`config.mk`:
```
export PLATFORM = ihp-sg13g2
export DESIGN_NAME = pipe_stage_skid
export DESIGN_NICKNAME = d
export VERILOG_FILES = /design/src/rtl/pipe_stage_skid.sv
export SDC_FILE = /design/constraint.sdc
export NUM_CORES = 1
export LEC_CHECK = 0
export ABC_AREA = 0
export BUFFER_PORTS_ARGS = -buffer_cell sg13g2_buf_2
export CAP_MARGIN = 20
export CORE_MARGIN = 20
export CORE_UTILIZATION = 50
export CTS_CLUSTER_DIAMETER = 50
export DETAILED_ROUTE_END_ITERATION = 12
export PLACE_DENSITY_LB_ADDON = 0.08
export SYNTH_ARGS = -nofsm -noshare
export SYNTH_HDL_FRONTEND = slang
export SYNTH_SLANG_ARGS = --single-unit
```
`constraint.sdc`:
```
create_clock -name clock -period 3.32 [get_ports clock]
set_clock_uncertainty 0.15 [all_clocks]
set_input_delay 0.498 -clock clock [delete_from_list [all_inputs] [get_ports clock]]
set_output_delay 0.498 -clock clock [all_outputs]
set_load 0.01 [all_outputs]
```
`src/rtl/pipe_stage_skid.sv`:
```
// Parametrised pipeline stage register with a two-entry skid buffer,
// synchronous flush and a saturating stall counter for performance debug.
module pipe_stage_skid #(
    parameter int DATA_W     = 32,
    parameter int NUM_FIELDS = 2,
    parameter int CNT_W      = 16
) (
    input  logic                         clock,
    input  logic                         clear,
    input  logic                         in_valid,
    output logic                         in_ready,
    input  logic [DATA_W*NUM_FIELDS-1:0] in_data,
    input  logic                         flush,
    output logic                         out_valid,
    input  logic                         out_ready,
    output logic [DATA_W*NUM_FIELDS-1:0] out_data,
    output logic [1:0]                   occupancy,
    output logic [CNT_W-1:0]             stall_cnt
);

    localparam int W = DATA_W * NUM_FIELDS;
    localparam logic [CNT_W-1:0] CNT_MAX = {CNT_W{1'b1}};
    localparam logic [CNT_W-1:0] CNT_ONE = {{(CNT_W-1){1'b0}}, 1'b1};

    typedef enum logic [1:0] {
        ST_EMPTY = 2'd0,
        ST_ONE   = 2'd1,
        ST_FULL  = 2'd2
    } state_t;

    state_t           state_r, state_nxt_s;
    logic [W-1:0]     main_r, main_nxt_s;
    logic [W-1:0]     skid_r, skid_nxt_s;
    logic [CNT_W-1:0] stall_cnt_r;
    logic             acc_s, take_s;

    // State and payload registers
    always_ff @(posedge clock or posedge clear) begin
        if (clear) begin
            state_r <= ST_EMPTY;
            main_r  <= {W{1'b0}};
            skid_r  <= {W{1'b0}};
        end else begin
            state_r <= state_nxt_s;
            main_r  <= main_nxt_s;
            skid_r  <= skid_nxt_s;
        end
    end

    // Next-state and payload steering; flush overrides any accept
    always_comb begin
        state_nxt_s = state_r;
        main_nxt_s  = main_r;
        skid_nxt_s  = skid_r;
        if (flush) begin
            state_nxt_s = ST_EMPTY;
            main_nxt_s  = {W{1'b0}};
            skid_nxt_s  = {W{1'b0}};
        end else begin
            case (state_r)
                ST_EMPTY: begin
                    if (acc_s) begin
                        state_nxt_s = ST_ONE;
                        main_nxt_s  = in_data;
                    end else begin
                        state_nxt_s = ST_EMPTY;
                    end
                end
                ST_ONE: begin
                    if (acc_s && !take_s) begin
                        state_nxt_s = ST_FULL;
                        skid_nxt_s  = in_data;
                    end else if (acc_s && take_s) begin
                        state_nxt_s = ST_ONE;
                        main_nxt_s  = in_data;
                    end else if (take_s) begin
                        state_nxt_s = ST_EMPTY;
                    end else begin
                        state_nxt_s = ST_ONE;
                    end
                end
                ST_FULL: begin
                    if (take_s) begin
                        state_nxt_s = ST_ONE;
                        main_nxt_s  = skid_r;
                    end else begin
                        state_nxt_s = ST_FULL;
                    end
                end
                default: begin
                    state_nxt_s = ST_EMPTY;
                    main_nxt_s  = {W{1'b0}};
                    skid_nxt_s  = {W{1'b0}};
                end
            endcase
        end
    end

    // Handshake outputs decoded from registered state only
    always_comb begin
        out_valid = (state_r != ST_EMPTY);
        in_ready  = (state_r != ST_FULL);
        occupancy = state_r;
        out_data  = main_r;
        stall_cnt = stall_cnt_r;
        acc_s     = in_valid & in_ready;
        take_s    = out_valid & out_ready;
    end

    // Saturating stall counter; only clear resets it
    always_ff @(posedge clock or posedge clear) begin
        if (clear) begin
            stall_cnt_r <= {CNT_W{1'b0}};
        end else if ((state_r != ST_EMPTY) && !out_ready && (stall_cnt_r != CNT_MAX)) begin
            stall_cnt_r <= stall_cnt_r + CNT_ONE;
        end else begin
            stall_cnt_r <= stall_cnt_r;
        end
    end

endmodule
```
==> results.yml, run 1 <==
grt:
  use_metal3_pct: 14.1
  grt_pass1_wl_um: 39300
  metal4_usage_pct: 0
  metal2_usage_pct: 20.6
  grt-busiest-layer: "Metal2"
  grt_use_total_pct: 8.52
  grt-ovfl-total: 0
  grt_max_degree: 17
  first_global_vias: 5936
  antenna_found_initial: 0
die:
  num_rows: 41
  dieArea_um2: 40100
  die_h_um: 200
  floorplan.initialDensity_pct: 51.9
  fp.coreArea_um2: 24800
  die_x_um: 200
  ios: 153
  taps: 0
placement:
  dp_hpwl_um: 19100
  gp_congestion: 0.544
  port_buffers: 152
cells_and_area:
  layout.nets: 965
  regArea_um2: 7150
  fillers: 1224
  drive_gt1_share_pct: 22.7
  diodes: 0
  multi_input_area_um2: 5160
  area_growth_pct: 23.8
setup_path:
  slowest_stage: "o21ai_1"
  crit_required_ps: 3420
  crit_path_frequent_cell: "buf_1"
  cp-start-kind: "flip-flop"
  crit_chain: "nor2b_2 > inv_1 > nor2_1 > o21ai_1 > buf_1 > buf_1 > mux2_1"
  ff2ff_path_depth: 7
  cp-end-kind: "flip-flop"
  cp.arrival_ps: 2150
  crit_type: "flip-flop to flip-flop"
  rrSetupSlack_ps: 1270
  cp-endpoint: "out_data[62]$_DFFE_PP0P_"
  critPathMaxFanout: 8
  worstReg2RegEnd: "out_data[62]$_DFFE_PP0P_"
  crit_start: "occupancy[0]$_DFF_PP0_"
  critPathMaxStageDelay_ps: 490
  reg2reg_from: "occupancy[0]$_DFF_PP0_"
yosys:
  synth.top_cells.by_area: "dfrbpq_1, mux2_1, a21oi_1"
  synthDistinctLibCells: 26
  ys_ff_latch: 146
  syn_inst: 658
  ys.flop_type: "dfrbpq_1"
  synth_common_cells: "dfrbpq_1, mux2_1, a21oi_1"
  syn-num-nets: 727
  yosysTopAreaCell: "dfrbpq_1"
  yosysWarnings: 1
  netlist.area_leader.share_pct: 55.7
  netlist_area_um2: 12900
  synth.most_common_cell: "dfrbpq_1"
  postSynthAreaPerCell_um2: 19.5
  yosysSeqAreaShare_pct: 55.7
timing:
  holdWs_ps: 138
  finalSetupViolCount: 0
  rsz0062_at_grt: "no"
  fin_setup_tns_ps: 0
  fin_crit_sh_pct: 61.9
  max_slew_margin_pct: 75.3
  worstMarginPinSlew_ps: 618
  slew_viol_final: 0
  finalHoldViolCount: 0
  finalCriticalPeriod_ps: 2050
  max_freq_mhz: 487
  drv_fanout: 1
cts:
  cts_resized: 0
  cts-root-buf: "buf_8"
  cts_tree: "done"
  htree_levels: 5
  cts_setup_buffers: 0
  cts_buffers: 49
  ctsHoldBuffers: 0
  clkLatencyLatePin_ps: 370
  cts.clk_slew.worst_paths_ps: 30
  cts_buffer_depth: 3
  cts_num_sinks: 146
drt:
  ant_nets: 0
  via_count: 5325
  post_drt_via_cell_ratio: 5.86
  drc: 0
  firstDrtPassIters: 4
  drt_iter0_markers: 160
  drt-total-wl_um: 25200
  wl_per_cell_um: 27.7
power:
  p_sw_mw: 0.892
  peakVddDrop_mv: 3.08
  power.internal_mw: 4.22
  leakage_nw: 667
  power_frac_seq_pct: 51.5
  comb_power_share_pct: 8.2
  p_total_mw: 5.11
  swShare_pct: 17.5
  clockPowerShare_pct: 40.3
  pwr_density_cell_nw_per_um2: 321
status:
  outcome: "complete, but fails checks"
  violations: "max-fanout violations"
hold_path:
  min_path_type: "flip-flop to flip-flop"
flow_run:
  maxCapViolations: 0
==> layout make-up <==
class / instances / share of cell area, %
flip-flops and latches: 146 / 45.0
multi-input cells: 458 / 32.4
repair buffers: 234 / 12.4
clock buffers: 49 / 9.46
clock inverters: 14 / 0.479
inverters: 7 / 0.251
==> state kept, by name (all words and copies together) (netlist names) <==
| signal | cells |
|---|---|
| occupancy | 2 |
| out_data | 64 |
| skid_r | 64 |
| stall_cnt | 16 |
==> worst max-delay path: cells and delay by family (launching register included) <==
family,cells,cell delay (ps)
simple gates,2,180
compound gates,1,490
flops,1,290
mux,1,210
buf+inv,3,610
==> metrics by stage <==
stage / cell area [um^2] / utilization, % / std cells / setup slack [ps]
floorplan: 12900 / - / 658 / 1190
global placement: 14300 / 57.8 / 845 / 1080
detailed placement: 14300 / 57.8 / 845 / 1050
CTS: 15900 / 64.2 / 908 / 1230
global route: 15900 / 64.2 / 908 / 1080
finish: 15900 / 64.2 / 908 / 1270
==> worst min-delay path by stage <==
stage | start | endpoint | cells after the start
after floorplan | stall_cnt[9]$_DFFE_PP0P_ | stall_cnt[9]$_DFFE_PP0P_ | 1
after global placement | stall_cnt[9]$_DFFE_PP0P_ | stall_cnt[9]$_DFFE_PP0P_ | 1
after detailed placement | stall_cnt[5]$_DFFE_PP0P_ | stall_cnt[5]$_DFFE_PP0P_ | 2
after CTS | stall_cnt[5]$_DFFE_PP0P_ | stall_cnt[5]$_DFFE_PP0P_ | 2
after global routing | stall_cnt[9]$_DFFE_PP0P_ | stall_cnt[9]$_DFFE_PP0P_ | 1
final | stall_cnt[9]$_DFFE_PP0P_ | stall_cnt[9]$_DFFE_PP0P_ | 1
==> kinds of logic after synthesis <==
group,after synthesis,synth area share (%)
AOI/OAI and AO/OA,83,5.86
xor gates and xnor gates,4,0.452
buffers and inverters,54,4.22
DFF,146,55.7
muxes,132,18.6
and+or+nand+nor,239,15.2
==> layer usage <==
metal | share of wire, % | routed length (um) | vias to the layer above
Metal3 | 45 | 11400 | 85
Metal2 | 53 | 13400 | 2411
Metal5 | 0 | 0 | -
Metal1 | - | - | 2829
Metal4 | 1.4 | 360 | 0
==> power by group through the flow <==
stage	clock network (mW)	logic [mW]	registers, mW
floorplan	0	0.235	2.66
global placement	0	0.413	2.65
detailed placement	0	0.419	2.65
CTS	2.08	0.422	2.63
global route	2.17	0.457	2.64
finish	2.06	0.417	2.63
==> layout by cell type, fill, tap and decap left out, drive strengths merged <==
master and count:
buf 283, dfrbpq 146, mux2 132, a21oi 77
nor2 73, nand2 72, nand2b 67, inv 21
o21ai 6, and2 6, nand4 5, nand3 4
nor3 3, xnor2 3, nor2b 3, and4 2
nor4 2, or2 1, and3 1, xor2 1
Power figures use the tool's default switching activity.
==> run 2: changes to the inputs <==
--- a/config.mk
+++ b/config.mk
@@ -5,7 +5,7 @@
 export SDC_FILE = /design/constraint.sdc
 export NUM_CORES = 1
 export LEC_CHECK = 0
-export ABC_AREA = 0
+export ABC_AREA = 1
 export BUFFER_PORTS_ARGS = -buffer_cell sg13g2_buf_2
 export CAP_MARGIN = 20
 export CORE_MARGIN = 20
==> constraint.sdc (replaced) <==
create_clock -name clock -period 1.7 [get_ports clock]
set_clock_uncertainty 0.15 [all_clocks]
set_input_delay 0.255 -clock clock [delete_from_list [all_inputs] [get_ports clock]]
set_output_delay 0.255 -clock clock [all_outputs]
set_load 0.01 [all_outputs]
==> run 2 against run 1 <==
  * The flow still finishes with violations (max-fanout violations)
  * Area after synthesis about the same
  * Clock-buffer cell count rose by 1
  * Flip-flop and latch count did not move
  * Core utilization up 7.1 points
  * Fmax rose by 23%
  * Non-clock buffer count is 144 higher
  * Combinational power rose by 140%
  * Register-to-register slack worse by 1200 ps
  * Global-route usage rose by 1.3 points
  * Sequential power up 92%
  * Sequential share of layout area shrank 4.5 points
  * Critical endpoint is now stall_cnt[3]$_DFFE_PP0P_
  * Largest power group unchanged
==> results.yml, run 2 <==
placement:
  gp_congestion: 0.534
  placed_area_um2: 14900
  dp_hpwl_um: 21500
  dpl_worst_slack_ps: 4.08
  dp_cells: 1063
  port_buffers: 152
timing:
  fin_crit_sh_pct: 98.6
  rsz0062_at_grt: "yes"
  max_slew_margin_pct: 89.8
  slew_viol_final: 0
  drv_fanout: 1
  finalCriticalPeriod_ps: 1680
  fin_setup_tns_ps: 0
  finalSetupViolCount: 0
  max_freq_mhz: 596
  worstMarginPinSlew_ps: 256
  postLayoutSetupSlackWorst_ps: 23.2
  finalHoldViolCount: 0
cells_and_area:
  drive_gt1_share_pct: 22.1
  layout.nets: 1266
  area_growth_pct: 37.7
  layout_common_cells: "o21ai_1, buf_2, inv_1"
  diodes: 0
  fin_cells: 1210
  design_area_um2: 17700
  layout_commonest_cell: "o21ai_1"
die:
  floorplan.initialDensity_pct: 51.8
  taps: 0
  dieArea_um2: 40100
  die_x_um: 200
  ios: 153
  die_h_um: 200
  fp.coreArea_um2: 24800
  num_rows: 41
drt:
  drt_iter0_markers: 483
  drc: 0
  post_drt_via_cell_ratio: 5.81
  via_count: 7026
  ant_nets: 0
  firstDrtPassIters: 5
  wl_per_cell_um: 24.6
  drt-total-wl_um: 29800
setup_path:
  rrSetupSlack_ps: 20
  cp-endpoint: "stall_cnt[3]$_DFFE_PP0P_"
  critPathMaxFanout: 8
  ff2ff_path_depth: 12
  crit_path_frequent_cell: "nand2_2"
  worstReg2RegEnd: "stall_cnt[3]$_DFFE_PP0P_"
  cp-end-kind: "flip-flop"
  cp-start-kind: "flip-flop"
  critPathMaxStageDelay_ps: 190
  crit_required_ps: 1800
  crit_start: "stall_cnt[1]$_DFFE_PP0P_"
  slowest_stage: "dfrbpq_2"
  crit_chain: "nand2_2 > nor3_2 > nand4_1 > nor3_2 > nand3_1 > nor3_2 > nand3_1 > buf_1 > nand2_2 > buf_8 > nand2_2 > nand2_2"
  reg2reg_from: "stall_cnt[1]$_DFFE_PP0P_"
  crit_type: "flip-flop to flip-flop"
  cp.arrival_ps: 1770
power:
  leakage_nw: 582
  peakVddDrop_mv: 5.70
  p_total_mw: 10.1
  pwr_density_cell_nw_per_um2: 572
yosys:
  netlist_area_um2: 12800
  synth.most_common_cell: "o21ai_1"
  syn-num-nets: 903
  ys.flop_type: "dfrbpq_1"
  synth-xor-area-share_pct: 0.791
  yosysTopAreaCell: "dfrbpq_1"
  yosysSeqAreaShare_pct: 55.7
  synth.top_cells.by_area: "dfrbpq_1, o21ai_1, inv_1"
  yosysWarnings: 1
  synth.mux.area_fraction_pct: 0
  synth_common_cells: "o21ai_1, dfrbpq_1, inv_1"
  synth_comb_area_leader: "simple AND/OR/NAND/NOR gates"
  syn_inst: 834
  synthSimpleGateAreaFrac_pct: 19.2
  ys_ff_latch: 146
  synth_compound_area_share_pct: 14.1
  synthDistinctLibCells: 19
  postSynthAreaPerCell_um2: 15.4
  netlist.area_leader.share_pct: 55.7
status:
  outcome: "complete, but fails checks"
  violations: "max-fanout violations"
cts:
  cts_num_sinks: 146
  cts_buffers: 49
  cts_buffer_depth: 3
  clkLatencyLatePin_ps: 370
  cts_tree: "done"
  cts-root-buf: "buf_8"
  htree_levels: 5
  cts.clk_slew.worst_paths_ps: 30
grt:
  first_global_vias: 7102
  grt-ovfl-total: 0
  grt_max_degree: 17
  grt_pass1_wl_um: 46100
  grt_use_total_pct: 9.81
  antenna_found_initial: 0
hold_path:
  min_path_type: "input pin to async pin"
flow_run:
  maxCapViolations: 0
run 2: routing by layer:
layer / track usage [%] / vias up / wire [um]
Metal1: - / 3634 / -
Metal2: 25.2 / 3210 / 16100
Metal3: 15.2 / 182 / 12900
Metal4: 0 / 0 / 787
Metal5: 0 / - / 0
run 2: critical path, delay by kind of cell (launching register included):
kind          cells  cell delay, ps
simple gates     10            1020
buf+inv           2             220
flops             1             190
run 2: timing repair:
item                                   4_1_cts  5_1_grt
gates resized for setup                      1        5
hold buffers                                67        0
pin swaps                                    1        3
endpoints found under the hold margin       79        0
setup endpoints to repair                    2       15
setup buffers                                2       14
run 2: layout make-up:
class,instances,area [um^2]
clock inverters,14,76.2
multi-input cells,477,4400
flip-flops and latches,146,7160
fillers,1160,7100
repair buffers,378,3730
inverters,145,798
clock buffers,50,1510
run 2: metrics by stage:
step / utilization [%] / hold slack (ps)
floorplan: - / 132
CTS: 70.9 / 89.5
finish: 71.4 / 99.4
detailed placement: 60.0 / 140
global route: 71.4 / 92.6
global placement: 60.0 / 137
run 2: report_power, final:
| group | total [mW] | internal, mW | switching (mW) |
|---|---|---|---|
| clock network | 4.06 | 2.82 | 1.24 |
| logic | 1.00 | 0.441 | 0.559 |
| registers | 5.05 | 4.97 | 0.0811 |
run 2: cell families (layout without fill, tap and decap cells):
| kind of cell | count (synthesis) | in the layout |
|---|---|---|
| AND/OR/NAND/NOR | 270 | 270 |
| buffers and inverters | 211 | 587 |
| AO/OA/AOI/OAI | 200 | 200 |
| flip-flops | 146 | 146 |
| XOR/XNOR | 7 | 7 |
run 2: worst min-delay path by stage:
stage	startpoint	endpoint
detailed placement	out_data[46]$_DFFE_PP0P_	out_data[46]$_DFFE_PP0P_
finish	clear	skid_r[43]$_DFFE_PP0P_
CTS	clear	skid_r[43]$_DFFE_PP0P_
floorplan	skid_r[0]$_DFFE_PP0P_	skid_r[0]$_DFFE_PP0P_
global placement	stall_cnt[3]$_DFFE_PP0P_	stall_cnt[3]$_DFFE_PP0P_
global route	clear	skid_r[54]$_DFFE_PP0P_
==> run 3: changes to the inputs <==
--- a/config.mk
+++ b/config.mk
@@ -8,6 +8,7 @@
 export ABC_AREA = 1
 export BUFFER_PORTS_ARGS = -buffer_cell sg13g2_buf_2
 export CAP_MARGIN = 20
+export CORE_ASPECT_RATIO = 1.1
 export CORE_MARGIN = 20
 export CORE_UTILIZATION = 50
 export CTS_CLUSTER_DIAMETER = 50
==> run 3 against run 2 <==
  * The run still ends with max-fanout violations unresolved
  * Clock-buffer cell count stayed put
  * Non-clock buffer count is 4 higher
  * Worst hold slack better by 1.8 ps
  * Design area is 0.53% higher
  * Critical path type unchanged
  * Largest power group unchanged
==> results.yml, run 3 (same netlist as run 2, synthesis figures left out) <==
drt:
  metal2_length_um: 16100
  dr_wl_metal4_um: 1300
  drt-total-wl_um: 29900
  firstDrtPassIters: 4
  ant_nets: 0
  drc: 0
  post_drt_via_cell_ratio: 5.75
  wl_per_cell_um: 24.6
  via_count: 6986
  route.metal3.wl_um: 12500
  drt_iter0_markers: 418
setup_path:
  crit_family: "simple AND/OR/NAND/NOR gates"
  crit_chain: "nand2_2 > nor3_2 > nand4_1 > buf_2 > nor3_2 > nand3_1 > nor3_2 > nand3_1 > buf_2 > buf_4 > nand3_1 > nand2_2"
  cp-end-kind: "flip-flop"
  critPathMaxFanout: 8
  crit_type: "flip-flop to flip-flop"
  path_buf_inv: 3
  cp-start-kind: "flip-flop"
  crit_required_ps: 1800
  slowest_stage: "dfrbpq_2"
  cp.arrival_ps: 1770
  critPathMaxStageDelay_ps: 190
die:
  fp.coreArea_um2: 24700
  num_rows: 43
  taps: 0
  die_x_um: 193
  ios: 153
  floorplan.initialDensity_pct: 51.9
  die_h_um: 208
  dieArea_um2: 40100
placement:
  port_buffers: 152
  dp_hpwl_um: 22100
  gp_congestion: 0.552
timing:
  finalCriticalPeriod_ps: 1680
  drv_fanout: 1
  fin_crit_sh_pct: 98.6
  finalSetupViolCount: 0
  worstMarginPinSlew_ps: 251
  max_freq_mhz: 596
  rsz0062_at_grt: "yes"
  fin_setup_tns_ps: 0
  holdWs_ps: 101
  max_slew_margin_pct: 90.0
  finalHoldViolCount: 0
  slew_viol_final: 0
cells_and_area:
  diodes: 0
  layout.nets: 1270
  area_growth_pct: 38.4
  layout_commonest_cell: "o21ai_1"
  final_core_util_pct: 71.9
  layout_common_cells: "o21ai_1, buf_2, inv_1"
  drive_gt1_share_pct: 21.6
cts:
  cts_buffers: 49
  cts.clk_slew.worst_paths_ps: 30
  clkLatencyLatePin_ps: 380
  cts_tree: "done"
  cts-root-buf: "buf_8"
  cts_num_sinks: 146
  htree_levels: 5
  cts_buffer_depth: 3
grt:
  grt_max_degree: 17
  first_global_vias: 7198
  grt_use_total_pct: 10.1
  grt_pass1_wl_um: 47000
  antenna_found_initial: 0
  grt-ovfl-total: 0
status:
  outcome: "complete, but fails checks"
  violations: "max-fanout violations"
hold_path:
  min_path_type: "input pin to flip-flop"
flow_run:
  maxCapViolations: 0
power:
  pwr_density_cell_nw_per_um2: 567
  peakVddDrop_mv: 9.78
  leakage_nw: 569
-- run 3: cell count changes in the layout (fill, tap and decap cells not counted) --
cell,before,now
nand2_2,24,22
nand2_1,80,82
dlygate4sd3_1,67,68
buf_1,129,134
buf_2,179,171
buf_4,1,3
inv_2,2,1
inv_1,156,157
buf_8,36,40
-- run 3: routing by layer --
metal | up-vias | part of all wire [%] | global-route usage (%)
Metal4 | 0 | 4.4 | 0.383
Metal5 | - | 0 | 0
Metal3 | 202 | 42 | 15.0
Metal2 | 3132 | 54 | 26.4
Metal1 | 3652 | - | -
-- run 3: final cells by class --
| type | count | area, um^2 |
|---|---|---|
| clock buffers | 50 | 1510 |
| clock inverters | 14 | 76.2 |
| flip-flops and latches | 146 | 7160 |
| fillers | 1163 | 6960 |
| inverters | 145 | 797 |
| repair buffers | 382 | 3840 |
| multi-input cells | 477 | 4390 |
-- run 3: per-stage QoR --
stage	instance area [um^2]	std cells	total power, mW	setup slack [ps]
floorplan	12900	834	5.53	-76.1
global placement	15000	1072	5.91	114
detailed placement	15000	1072	5.94	3.55
CTS	17700	1206	10.1	19.6
global route	17800	1214	10.4	-99.1
finish	17800	1214	10.1	23.3
-- run 3: timing repair --
item | 4_1_cts | 5_1_grt
hold buffers | 68 | 0
resized for setup | 0 | 5
setup buffers | 2 | 8
hold endpoints to repair | 91 | 0
pin swaps | 2 | 5
endpoints found under the setup margin | 4 | 16
-- run 3: power by group --
part | internal (mW) | switching (mW) | total, mW
logic | 0.440 | 0.557 | 0.997
registers | 4.97 | 0.0761 | 5.04
clock network | 2.82 | 1.22 | 4.04
-- run 3: worst paths after layout --
kind	end	startpoint	depth (start not counted)	slack, ps
max in group asynchronous	skid_r[58]$_DFFE_PP0P_	clear	5	490
worst min register to register	stall_cnt[3]$_DFFE_PP0P_	stall_cnt[3]$_DFFE_PP0P_	2	140
min in group asynchronous	skid_r[39]$_DFFE_PP0P_	clear	3	350
worst min-delay path	occupancy[0]$_DFF_PP0_	out_ready	5	100
worst max-delay path	stall_cnt[5]$_DFFE_PP0P_	stall_cnt[0]$_DFFE_PP0P_	12	20
worst max register to register	stall_cnt[5]$_DFFE_PP0P_	stall_cnt[0]$_DFFE_PP0P_	12	20
-- run 3: tightest hold or removal path, stage by stage --
cell,delay [ps]
buf_2,60
inv_1,50
nand2_1,80
o21ai_1,70
a21oi_1,70
